`src/rtl/jtag_sync_fifo_pkg.sv`:
```
// jtag_types_pkg: shared types and helpers for the JTAG datapath FIFO
package jtag_types_pkg;

    typedef struct packed {
        logic full;
        logic empty;
        logic almost_full;
        logic almost_empty;
    } fifo_status_t;

    function automatic int ptr_w(input int depth);
        return $clog2(depth) + 1;
    endfunction

endpackage

```
`src/rtl/jtag_sync_fifo_ptr.sv`:
```
// fifo_ptr: wrap-bit pointer register with increment enable and synchronous clear
module fifo_ptr #(
    parameter int PW = 7
) (
    input  logic          TCK,
    input  logic          TRST,
    input  logic          clr,
    input  logic          inc,
    output logic [PW-1:0] ptr
);

    // clear wins over increment; MSB toggles naturally as the wrap bit
    always_ff @(posedge TCK or negedge TRST)
        if (!TRST)    ptr <= '0;
        else if (clr) ptr <= '0;
        else if (inc) ptr <= ptr + PW'(1);

endmodule

```
`src/rtl/jtag_sync_fifo.sv`:
```
// jtag_sync_fifo: TCK-domain FWFT FIFO with count, watermarks, flush; sticky errors under JTAG_FIFO_ERR_EN
module jtag_sync_fifo
    import jtag_types_pkg::*;
#(
    parameter int WIDTH     = 8,
    parameter int DEPTH     = 64,
    parameter int AF_MARGIN = 4,
    parameter int AE_MARGIN = 4
) (
    input  logic                   TCK,
    input  logic                   TRST,
    input  logic                   wr_en,
    input  logic [WIDTH-1:0]       data_in,
    input  logic                   rd_en,
    output logic [WIDTH-1:0]       data_out,
    input  logic                   flush,
    output logic                   full,
    output logic                   empty,
    output logic                   almost_full,
    output logic                   almost_empty,
    output logic [$clog2(DEPTH):0] count
`ifdef JTAG_FIFO_ERR_EN
    ,
    output logic                   overflow,
    output logic                   underflow
`endif
);

    localparam int AW = $clog2(DEPTH);
    localparam int PW = ptr_w(DEPTH);

    logic [WIDTH-1:0] mem [DEPTH];
    logic [PW-1:0]    wr_ptr, rd_ptr;
    logic             rd_acc, wr_acc;

    assign empty        = wr_ptr == rd_ptr;
    assign full         = wr_ptr[AW-1:0] == rd_ptr[AW-1:0] && wr_ptr[AW] != rd_ptr[AW];
    assign count        = wr_ptr - rd_ptr;
    assign almost_full  = count >= PW'(DEPTH - AF_MARGIN);
    assign almost_empty = count <= PW'(AE_MARGIN);
    assign data_out     = mem[rd_ptr[AW-1:0]];

    // a read frees a slot, so a full FIFO still takes a write alongside a read
    assign rd_acc = rd_en && !empty;
    assign wr_acc = wr_en && (!full || rd_acc);

    fifo_ptr #(.PW(PW)) u_wr_ptr (
        .TCK  (TCK),
        .TRST (TRST),
        .clr  (flush),
        .inc  (wr_acc),
        .ptr  (wr_ptr)
    );

    fifo_ptr #(.PW(PW)) u_rd_ptr (
        .TCK  (TCK),
        .TRST (TRST),
        .clr  (flush),
        .inc  (rd_acc),
        .ptr  (rd_ptr)
    );

    // storage is never reset; flush and TRST only move the pointers
    always_ff @(posedge TCK)
        if (wr_acc && !flush) mem[wr_ptr[AW-1:0]] <= data_in;

`ifdef JTAG_FIFO_ERR_EN
    // sticky error flags, cleared only by flush or TRST
    always_ff @(posedge TCK or negedge TRST)
        if (!TRST) begin
            overflow  <= 1'b0;
            underflow <= 1'b0;
        end else if (flush) begin
            overflow  <= 1'b0;
            underflow <= 1'b0;
        end else begin
            if (wr_en && full && !rd_acc) overflow  <= 1'b1;
            if (rd_en && empty)           underflow <= 1'b1;
        end
`endif

endmodule
```
`config.mk`:
```
export PLATFORM = ihp-sg13g2
export DESIGN_NAME = jtag_sync_fifo
export DESIGN_NICKNAME = d
export VERILOG_FILES = /design/src/rtl/jtag_sync_fifo_pkg.sv /design/src/rtl/jtag_sync_fifo_ptr.sv /design/src/rtl/jtag_sync_fifo.sv
export SDC_FILE = /design/constraint.sdc
export NUM_CORES = 1
export LEC_CHECK = 0
export BUFFER_PORTS_ARGS = -buffer_cell sg13g2_buf_2
export CORE_ASPECT_RATIO = 0.7
export CORE_MARGIN = 18
export CORE_UTILIZATION = 56
export DETAILED_ROUTE_END_ITERATION = 8
export HOLD_SLACK_MARGIN = 0.1
export PLACE_DENSITY = 0.78
export RECOVER_POWER = 50
export SKIP_CTS_REPAIR_TIMING = 1
export SLEW_MARGIN = 20
export SYNTH_ARGS = -nofsm -noshare
export SYNTH_HDL_FRONTEND = slang
export SYNTH_SLANG_ARGS = --single-unit
```
`constraint.sdc`:
```
create_clock -name TCK -period 1.8 [get_ports TCK]
set_clock_uncertainty 0.15 [all_clocks]
set_input_delay 0.27 -clock TCK [delete_from_list [all_inputs] [get_ports TCK]]
set_output_delay 0.27 -clock TCK [all_outputs]
set_load 0.005 [all_outputs]
```
==> results of run 1 <==
==> power groups by stage <==
stage / sequential (mW) / clock (mW) / combinational [mW]
3_5_place_dp: 16.5 / 0 / 3.42
5_1_grt: 16.4 / 11.9 / 3.79
6_report: 16.4 / 11.5 / 3.64
2_1_floorplan: 16.5 / 0 / 2.47
3_3_place_gp: 16.5 / 0 / 3.38
4_1_cts: 16.4 / 11.5 / 3.43
==> sequential cells by signal (all words and copies together), names as in the netlist <==
name          flops
u_rd_ptr.ptr      7
mem             512
u_wr_ptr.ptr      7
==> synthesized netlist by cell type <==
cell | count | share of area (%)
nor4_1 | 3 | 0.071
buf_4 | 27 | 0.85
a221oi_1 | 1 | 0.032
o21ai_1 | 20 | 0.39
and3_1 | 1 | 0.028
xor2_1 | 6 | 0.19
a22oi_1 | 4 | 0.094
nand3_1 | 5 | 0.099
buf_2 | 17 | 0.34
nand2_2 | 5 | 0.12
nand2_1 | 48 | 0.76
or3_1 | 2 | 0.055
dfrbpq_1 | 526 | 56
inv_2 | 1 | 0.016
tiehi | 1 | 0.016
nand2b_1 | 16 | 0.32
nor2b_1 | 6 | 0.12
nor3_2 | 1 | 0.035
and2_1 | 4 | 0.079
a21oi_1 | 13 | 0.26
or4_1 | 2 | 0.063
xnor2_1 | 18 | 0.57
nor4_2 | 1 | 0.047
nand4_1 | 4 | 0.095
buf_8 | 56 | 2.9
or2_1 | 1 | 0.020
inv_1 | 11 | 0.13
mux4_1 | 156 | 13
nor2_2 | 9 | 0.21
nor3_1 | 11 | 0.22
or4_2 | 1 | 0.035
nor2b_2 | 1 | 0.028
nand3b_1 | 2 | 0.055
a21o_1 | 1 | 0.028
nor2_1 | 56 | 0.88
buf_1 | 93 | 1.5
mux2_1 | 521 | 21
==> final cells by class <==
class | instances | area [µm²] | share of cell area, %
multi-input cells | 919 | 17770 | 31.26
repair buffers | 366 | 5120 | 9.006
tie cells | 512 | 3716 | 6.536
flip-flops and latches | 526 | 25770 | 45.33
inverters | 12 | 67.13 | 0.1181
clock buffers | 97 | 4400 | 7.739
clock inverters | 1 | 7.258 | 0.01277
==> placed cells by master, fill, tap and decap left out, types with 16 or more instances in the layout <==
master / netlist / final
tiehi: 1 / 512
buf_1: 93 / 151
buf_16: 0 / 110
buf_4: 27 / 29
nand2b_1: 16 / 16
mux4_1: 156 / 156
nor2_2: 9 / 21
buf_8: 56 / 94
o21ai_1: 20 / 20
xnor2_1: 18 / 18
nor2_1: 56 / 44
mux2_1: 521 / 520
nand2_1: 48 / 44
dfrbpq_1: 526 / 524
buf_2: 17 / 68
==> layer usage <==
layer,track usage [%],vias to the layer above
Metal1,-,7634
Metal2,23.57,7115
Metal5,0.06844,-
Metal4,0.08849,2
Metal3,20.07,166
==> path summary, 6_finish.rpt <==
check	from	to	slack (ns)	cells past startpoint
worst max-delay path	u_rd_ptr.ptr[1]	almost_empty	-0.42	11
worst min-delay path	mem[31][2]	mem[31][2]	0.16	1
worst max register to register	u_rd_ptr.ptr[0]	mem[29][2]	-0.14	12
worst min register to register	mem[31][2]	mem[31][2]	0.16	1
max in group asynchronous	TRST	u_wr_ptr.ptr[3]	0.68	3
min in group asynchronous	TRST	u_rd_ptr.ptr[1]	0.50	2
==> cells by family after synthesis <==
kind of cell	Yosys count	share of synthesized area [%]
XOR/XNOR	24	0.7568
flip-flops	526	55.98
other	1	0.01577
buffers and inverters	205	5.668
multiplexers	677	33.45
AO/OA/AOI/OAI	39	0.8037
AND/OR/NAND/NOR	179	3.331
==> critical path, cell delays in order (launching register included) <==
cell and delay [ns]:
dfrbpq_2 0.19, buf_8 0.07, nor2b_2 0.13, a221oi_1 0.08
o21ai_1 0.15, buf_2 0.12, buf_1 0.10, a22oi_1 0.10
nand3b_1 0.15, nor2_2 0.12, and3_1 0.16, buf_2 0.09
==> summary.md, run 1 <==
| Metric | Value |
|---|---|
| Pins over their fanout limit | `1` |
| Core area | `about 80000 µm²` |
| 1st-pass router iterations | `4` |
| Vias in the first global route | `16610` |
| Area grow syn2layout | `23.50%` |
| Dpl ws | `-0.1274 ns` |
| DR WL/cell | `roughly 36 µm` |
| Worst skew pair latency | `0.33 ns` |
| Clk pwr share | `36.5%` |
| Crit path kind | `register to output pin` |
| Relative slew slack | `85.34%` |
| Num ports | `32` |
| Slew @ Worst Pin | `0.3675 ns` |
| Lkg Pwr | `2032 nW` |
| Cell variety after synth | `37` |
| Area after DPL | `between 50000 and 60000 µm²` |
| Hold WC Path Type | `register to register` |
| Num CTS Buffers | `83` |
| Initial antenna violation count | `0` |
| Global Route Usage Sum | `10.89%` |
| Hold slack final | `0.1646 ns` |
| Unrepaired setup endpoints after global routing | `yes` |
| Part of the power in registers | `52.0%` |
| Internal power | `26.45 mW` |
| Ant diodes | `0` |
| Critical path arrival | `1.80 ns` |
| Fin Setup TNS | `-31.88 ns` |
| Max-slew violations | `0` |
| Clock slew at reported path FFs | `0.03 ns` |
| Max Cap Viol | `0` |
| Metal4 wire len | `1290 µm` |
| Post-layout util | `between 60 and 70%` |
| Highest Signal Layer | `Metal5` |
| DR iter-0 viols | `729` |
| Final hold viol count | `0` |
| H-tree levels | `4` |
| Worst setup margin | `-0.4245 ns` |
| First-pass GRT wire length | `between 100000 and 150000 µm` |
| Cells after Synth | `between 1500 and 2000` |
| # rows | `between 60 and 70` |
| Sequential-to-total area share from yosys stat | `55.98%` |
| NumNets Final | `2433` |
| Fin crit share | `123.6%` |
| Pin count of the biggest net entering global routing | `17` |
| Combinational power share | `11.5%` |
| Overflow after GRT | `0` |
| CTS tree | `built` |
| Switching power total | `roughly 5.1 mW` |
| Cells after DPL | `2303` |
| Placer Congestion | `0.4957` |
| Clock sinks | `526` |
| Port bufs | `31` |
| Bufs on Longest Clock Path | `3` |
| Filler cells | `3197` |
| Starting Density | `a little under three fifths` |
| Sw Share | `16.10%` |
| Final wirelength | `88800 µm` |
| Worst-case vdd ir drop | `14340 µV` |
| CP Launch Type | `register` |
| Share of cells above drive strength 1 | `14.30%` |
| N_taps | `0` |
| DRC violations left | `0` |
| Tot Pwr | `31.53 mW` |
| Run status | `complete, but fails checks` |
| Syn Area/Cell | `between 20 and 30 µm²` |
| CP Max Fanout | `4` |
| Register bit count reported by yosys | `526` |
| Achievable Freq | `449.5 MHz` |
| WL Metal2 | `43130 µm` |
| Die height | `275.9 µm` |
| Mapped cell area | `~46000 µm²` |
| Via density | `6.131` |
| Design area | `56850 µm²` |
| Antenna Nets Post-Route | `0` |
| Die W | `around 380 µm` |
| Critical Path RT | `1.38 ns` |
| Metal3 wire len | `44240 µm` |
| Violated checks | `max-fanout violations, negative setup slack` |
| HPWL after detailed placement | `65300 µm` |
| Warnings from Yosys | `1` |
| Die area | `104500 µm²` |
| Vias | `~15000` |
| CP Capture Type | `output pin` |
| Root Driver | `buf_16` |
| Finished Layout Cells | `~2400` |
| Final setup vio count | `526` |
| Period minus WS final | `2.224 ns` |
| PD cells | `554.6 nW/µm²` |
Note: power is estimated with default switching activity, not from simulation.
==> run 2: changes to the inputs <==
RECOVER_POWER = unset   (was 50)
==> run 2 against run 1 <==
Clock-buffer cell count unchanged. Clock power about the same. Die area unchanged. Routed wire length about the same. Sequential power about the same. Worst hold slack unchanged. Largest cell class unchanged. The run still ends with max-fanout violations, negative setup slack unresolved.
==> summary.md, run 2 (same netlist as run 1, synthesis figures left out) <==
| Metric | Value |
|---|---|
| Run status | `complete, but fails checks` |
| Violated checks | `max-fanout violations, negative setup slack` |
| Antenna Nets Post-Route | `0` |
| Initial antenna violation count | `0` |
| Relative slew slack | `a little under nine tenths` |
| Clock sinks | `526` |
| Hold slack final | `0.1646 ns` |
| CTS tree | `built` |
| Port bufs | `31` |
| Worst setup margin | `-0.4239 ns` |
| PD cells | `554.6 nW/µm²` |
| CP max-delay cell | `dfrbpq_2` |
| Finished Layout Cells | `2433` |
| Crit path kind | `register to output pin` |
| Achievable Freq | `449.7 MHz` |
| Area grow syn2layout | `23.51%` |
| Fin crit share | `123.6%` |
| Global Route Usage Sum | `a little over a tenth` |
| Leading cell types in the layout, fill and taps excluded | `dfrbpq_1, mux2_1, tiehi` |
| Final setup vio count | `527` |
| Max-slew violations | `0` |
| Die height | `275.9 µm` |
| Overflow after GRT | `0` |
| Reg2Reg Depth | `12` |
| DRC violations left | `0` |
| Ant diodes | `0` |
| Crit path cell chain | `buf_8 > nor2b_2 > a221oi_1 > o21ai_1 > buf_2 > buf_1 > a22oi_1 > nand3b_1 > nor2_2 > and3_1 > buf_2` |
| Clock slew at reported path FFs | `0.03 ns` |
| N_taps | `0` |
| Num ports | `32` |
| Unrepaired setup endpoints after global routing | `yes` |
| Bufs on Longest Clock Path | `3` |
| CP Capture Type | `output pin` |
| Die area | `104500 µm²` |
| Final wirelength | `88780 µm` |
| Critical path arrival | `1.80 ns` |
| Worst Path Buf+Inv | `4` |
| Die W | `378.7 µm` |
| H-tree levels | `4` |
| Filler cells | `between 3000 and 4000` |
| Crit path depth | `11` |
| Worst skew pair latency | `0.33 ns` |
| CP dominant cell by count | `buf_2` |
| Dpl ws | `-0.1274 ns` |
| CP Max Fanout | `4` |
| Starting Density | `around 56%` |
| Slew @ Worst Pin | `0.3675 ns` |
| Final hold viol count | `0` |
| Core area | `81500 µm²` |
| Worst-case vdd ir drop | `14340 µV` |
| Fin Setup TNS | `-32.81 ns` |
| Period minus WS final | `roughly 2.2 ns` |
| Root Driver | `buf_16` |
| WHS Path Cells | `1` |
| Critical Path RT | `1.38 ns` |
| Max reg flops | `512` |
| Max Cap Viol | `0` |
| Pin count of the biggest net entering global routing | `17` |
| Hold WC Path Type | `register to register` |
| 1st-pass router iterations | `5` |
| Via density | `6.132` |
| Lkg Pwr | `2032 nW` |
| Area after DPL | `51650 µm²` |
| Cells after DPL | `around 2300` |
| Commonest non-fill, non-tap cell in the layout | `dfrbpq_1` |
| NumNets Final | `between 2000 and 2500` |
| DR iter-0 viols | `729` |
| CP Launch Type | `register` |
| Share of cells above drive strength 1 | `14.34%` |
| Placer Congestion | `between 0.4 and 0.5` |
| Max incr delay on CP | `roughly 0.19 ns` |
| Design area | `56850 µm²` |
| # rows | `between 60 and 70` |
| Pins over their fanout limit | `1` |
| HPWL after detailed placement | `65300 µm` |
| Top Family by Delay on Critical Path | `simple AND/OR/NAND/NOR gates` |
| Vias | `14920` |
| DR WL/cell | `36.49 µm` |
| Num CTS Buffers | `83` |
| Vias in the first global route | `16610` |
| First-pass GRT wire length | `between 100000 and 150000 µm` |
## run 2: report_power, final
part	internal, mW	switching [mW]
Clock	7.81	3.68
Combinational	2.36	1.28
Sequential	16.3	0.125
## run 2: final cells by class
class	count	area [µm²]	area share [%]
Sequential cell	526	25770	45.33
Multi-Input combinational cell	919	17770	31.26
Timing Repair Buffer	366	5122	9.009
Clock buffer	97	4400	7.739
Tie cell	512	3716	6.536
Inverter	12	67.13	0.1181
Clock inverter	1	7.258	0.01277
## run 2: routing by layer
metal / track usage [%] / part of all wire (%) / vias to the layer above / routed length [µm]
Metal1: - / - / 7634 / -
Metal5: 0.06844 / 0.17 / - / 148
Metal4: 0.08849 / 1.4 / 4 / 1261
Metal3: 20.07 / 50 / 167 / 44220
Metal2: 23.57 / 49 / 7114 / 43150
## run 2: metrics by stage
step	util, %	total power, mW
2_1_floorplan	-	18.93
3_3_place_gp	63.38	19.89
3_5_place_dp	63.38	19.93
4_1_cts	68.79	31.34
5_1_grt	69.76	32.15
6_report	69.76	31.53
## run 2: worst register-to-register path, stage by stage, from the launching register on
cell	delay, ns
dfrbpq_2	0.22
buf_4	0.14
xor2_1	0.14
or3_1	0.14
nor4_2	0.05
buf_1	0.09
nor2_2	0.08
nand4_1	0.15
buf_4	0.17
buf_4	0.10
nor2_1	0.10
buf_8	0.14
mux2_1	0.17
## run 2: path summary, 6_finish.rpt
check / from / endpoint / slack [ns]
worst min-delay path: mem[31][2] / mem[31][2] / 0.16
worst min register to register: mem[31][2] / mem[31][2] / 0.16
worst max register to register: u_rd_ptr.ptr[0] / mem[29][2] / -0.14
min in group asynchronous: TRST / u_wr_ptr.ptr[6] / 0.41
max in group asynchronous: TRST / u_wr_ptr.ptr[3] / 0.76
worst max-delay path: u_rd_ptr.ptr[1] / almost_empty / -0.42
==> run 3: changes to the inputs <==
SYNTH_HIERARCHICAL = 1   (was unset)
==> run 3 against run 2 <==
The flow still finishes with violations (max-fanout violations, negative setup slack). Maximum frequency increased by 2.0%. Flip-flop and latch count unchanged. First-iteration DRC count decreased by 16%. Power decreased by 5.4%. Critical endpoint is now data_out[2]. Largest power group unchanged.
==> summary.md, run 3 <==
| Metric | Value |
|---|---|
| Top Family by Delay on Critical Path | `multiplexers` |
| Bufs on Longest Clock Path | `3` |
| Worst-case vdd ir drop | `7616 µV` |
| # rows | `63` |
| Max incr delay on CP | `about 0.32 ns` |
| Die W | `380.0 µm` |
| Die area | `105200 µm²` |
| Max Cap Viol | `0` |
| H-tree levels | `4` |
| CP Launch Type | `register` |
| Area contributors post-synth | `dfrbpq_1, mux2_1, mux4_1` |
| Lkg Pwr | `2067 nW` |
| Filler cells | `3222` |
| Max reg flops | `512` |
| CP dominant cell by count | `mux4_1` |
| Violated checks | `max-fanout violations, negative setup slack` |
| Period minus WS final | `2.181 ns` |
| Area after DPL | `just over 50000 µm²` |
| Commonest non-fill, non-tap cell in the layout | `dfrbpq_1` |
| PD cells | `527.2 nW/µm²` |
| Final wirelength | `86190 µm` |
| DR iter-0 viols | `between 600 and 700` |
| Unrepaired setup endpoints after global routing | `yes` |
| Placer Congestion | `0.4502` |
| Final setup vio count | `about 520` |
| Ant diodes | `0` |
| Synth top area share | `55.56%` |
| Clock slew at reported path FFs | `roughly 0.03 ns` |
| Mapped cell area | `46380 µm²` |
| Num ports | `32` |
| CP Capture Type | `output pin` |
| Global Route Usage Sum | `10.53%` |
| Syn Area/Cell | `~29 µm²` |
| Final hold viol count | `0` |
| Synth area leader | `dfrbpq_1` |
| Root Driver | `buf_16` |
| Dpl ws | `-0.2008 ns` |
| Initial antenna violation count | `0` |
| Clock sinks | `approximately 530` |
| Pins over their fanout limit | `1` |
| Fin Setup TNS | `-34.45 ns` |
| Design area | `56610 µm²` |
| Leading cell types in the layout, fill and taps excluded | `dfrbpq_1, mux2_1, tiehi` |
| Critical Path RT | `about 1.4 ns` |
| Synth Flop Type | `dfrbpq_1` |
| NumNets Final | `roughly 2400` |
| Port bufs | `31` |
| Critical path arrival | `1.76 ns` |
| Overflow after GRT | `0` |
| Crit path kind | `register to output pin` |
| Vias | `14790` |
| Hold WC Path Type | `input port to register` |
| Cells after DPL | `2260` |
| Cell variety after synth | `37` |
| Core area | `81840 µm²` |
| Num CTS Buffers | `83` |
| Crit path cell chain | `buf_16 > buf_16 > buf_2 > mux4_1 > mux4_1 > mux4_1 > buf_2` |
| Die height | `276.8 µm` |
| Vias in the first global route | `16110` |
| CP max-delay cell | `mux4_1` |
| Area grow syn2layout | `22.06%` |
| Worst setup margin | `-0.3806 ns` |
| Register bit count reported by yosys | `526` |
| Share of cells above drive strength 1 | `14.07%` |
| Relative slew slack | `85.30%` |
| Max-slew violations | `0` |
| First-pass GRT wire length | `127400 µm` |
| 1st-pass router iterations | `5` |
| Fin crit share | `121.1%` |
| DRC violations left | `0` |
| Worst Path Buf+Inv | `4` |
| N_taps | `0` |
| Starting Density | `56.67%` |
| List of most frequent post-synthesis cells | `dfrbpq_1, mux2_1, mux4_1` |
| Via density | `6.193` |
| Warnings from Yosys | `5` |
| Antenna Nets Post-Route | `0` |
| Worst skew pair latency | `0.32 ns` |
| Pin count of the biggest net entering global routing | `17` |
| HPWL after detailed placement | `between 60000 and 70000 µm` |
| Achievable Freq | `458.6 MHz` |
| Run status | `complete, but fails checks` |
| Tot Pwr | `29.84 mW` |
| Slew @ Worst Pin | `0.3685 ns` |
| DR WL/cell | `36.09 µm` |
| CTS tree | `built` |
| Finished Layout Cells | `2388` |
| CP Max Fanout | `8` |
| Cells after Synth | `1618` |
| Sequential-to-total area share from yosys stat | `around 56%` |
| Count leader, synth | `dfrbpq_1` |
-- run 3: metrics by stage --
step | util [%] | hold slack, ns
finish | 69.17 | 0.1385
global route | 69.17 | 0.1097
CTS | 68.32 | -0.002011
detailed placement | 62.93 | 0.1591
global placement | 62.92 | 0.1580
floorplan | - | 0.1461
-- run 3: cell families after synthesis --
logic type	after synthesis	share of synthesized area (%)
flip-flops	526	55.56
XOR/XNOR	19	0.5947
AND/OR/NAND/NOR	171	3.298
buffers and inverters	196	6.224
other	1	0.01565
multiplexers	680	33.79
AO/OA/AOI/OAI	25	0.5163
-- run 3: worst paths after layout --
| kind | from | to | slack [ns] | cells after the start |
|---|---|---|---|---|
| max | u_rd_ptr/ptr[2] | data_out[2] | -0.38 | 7 |
| min | flush | u_wr_ptr/ptr[5] | 0.14 | 3 |
| max reg2reg | u_rd_ptr/ptr[2] | mem[8][3] | -0.11 | 11 |
| min reg2reg | mem[21][1] | mem[21][1] | 0.16 | 1 |
| max in group asynchronous | TRST | u_wr_ptr/ptr[5] | 0.77 | 3 |
| min in group asynchronous | TRST | u_rd_ptr/ptr[2] | 0.42 | 2 |
-- run 3: metal layers --
metal / track usage (%) / vias up / wire length, µm
Metal5: 0 / - / 5
Metal4: 0.1356 / 2 / 1498
Metal2: 24.40 / 7047 / 44660
Metal1: - / 7538 / -
Metal3: 18.12 / 202 / 40020
-- run 3: area by class of cell --
type	instances	area, µm²	area share, %
tie cells	512	3716	6.564
flip-flops and latches	526	25770	45.53
multi-input cells	895	17780	31.41
clock buffers	97	4400	7.773
clock inverters	1	7.258	0.01282
repair buffers	348	4866	8.596
inverters	9	61.69	0.1090
-- run 3: worst min-delay path: stages --
cell and delay, ns:
buf_2 0.09, buf_1 0.16, a21oi_1 0.05
-- run 3: power breakdown --
part           internal, mW  switching (mW)
logic                  1.11           0.926
registers              16.2           0.108
clock network          7.82            3.70
total                  25.1            4.73
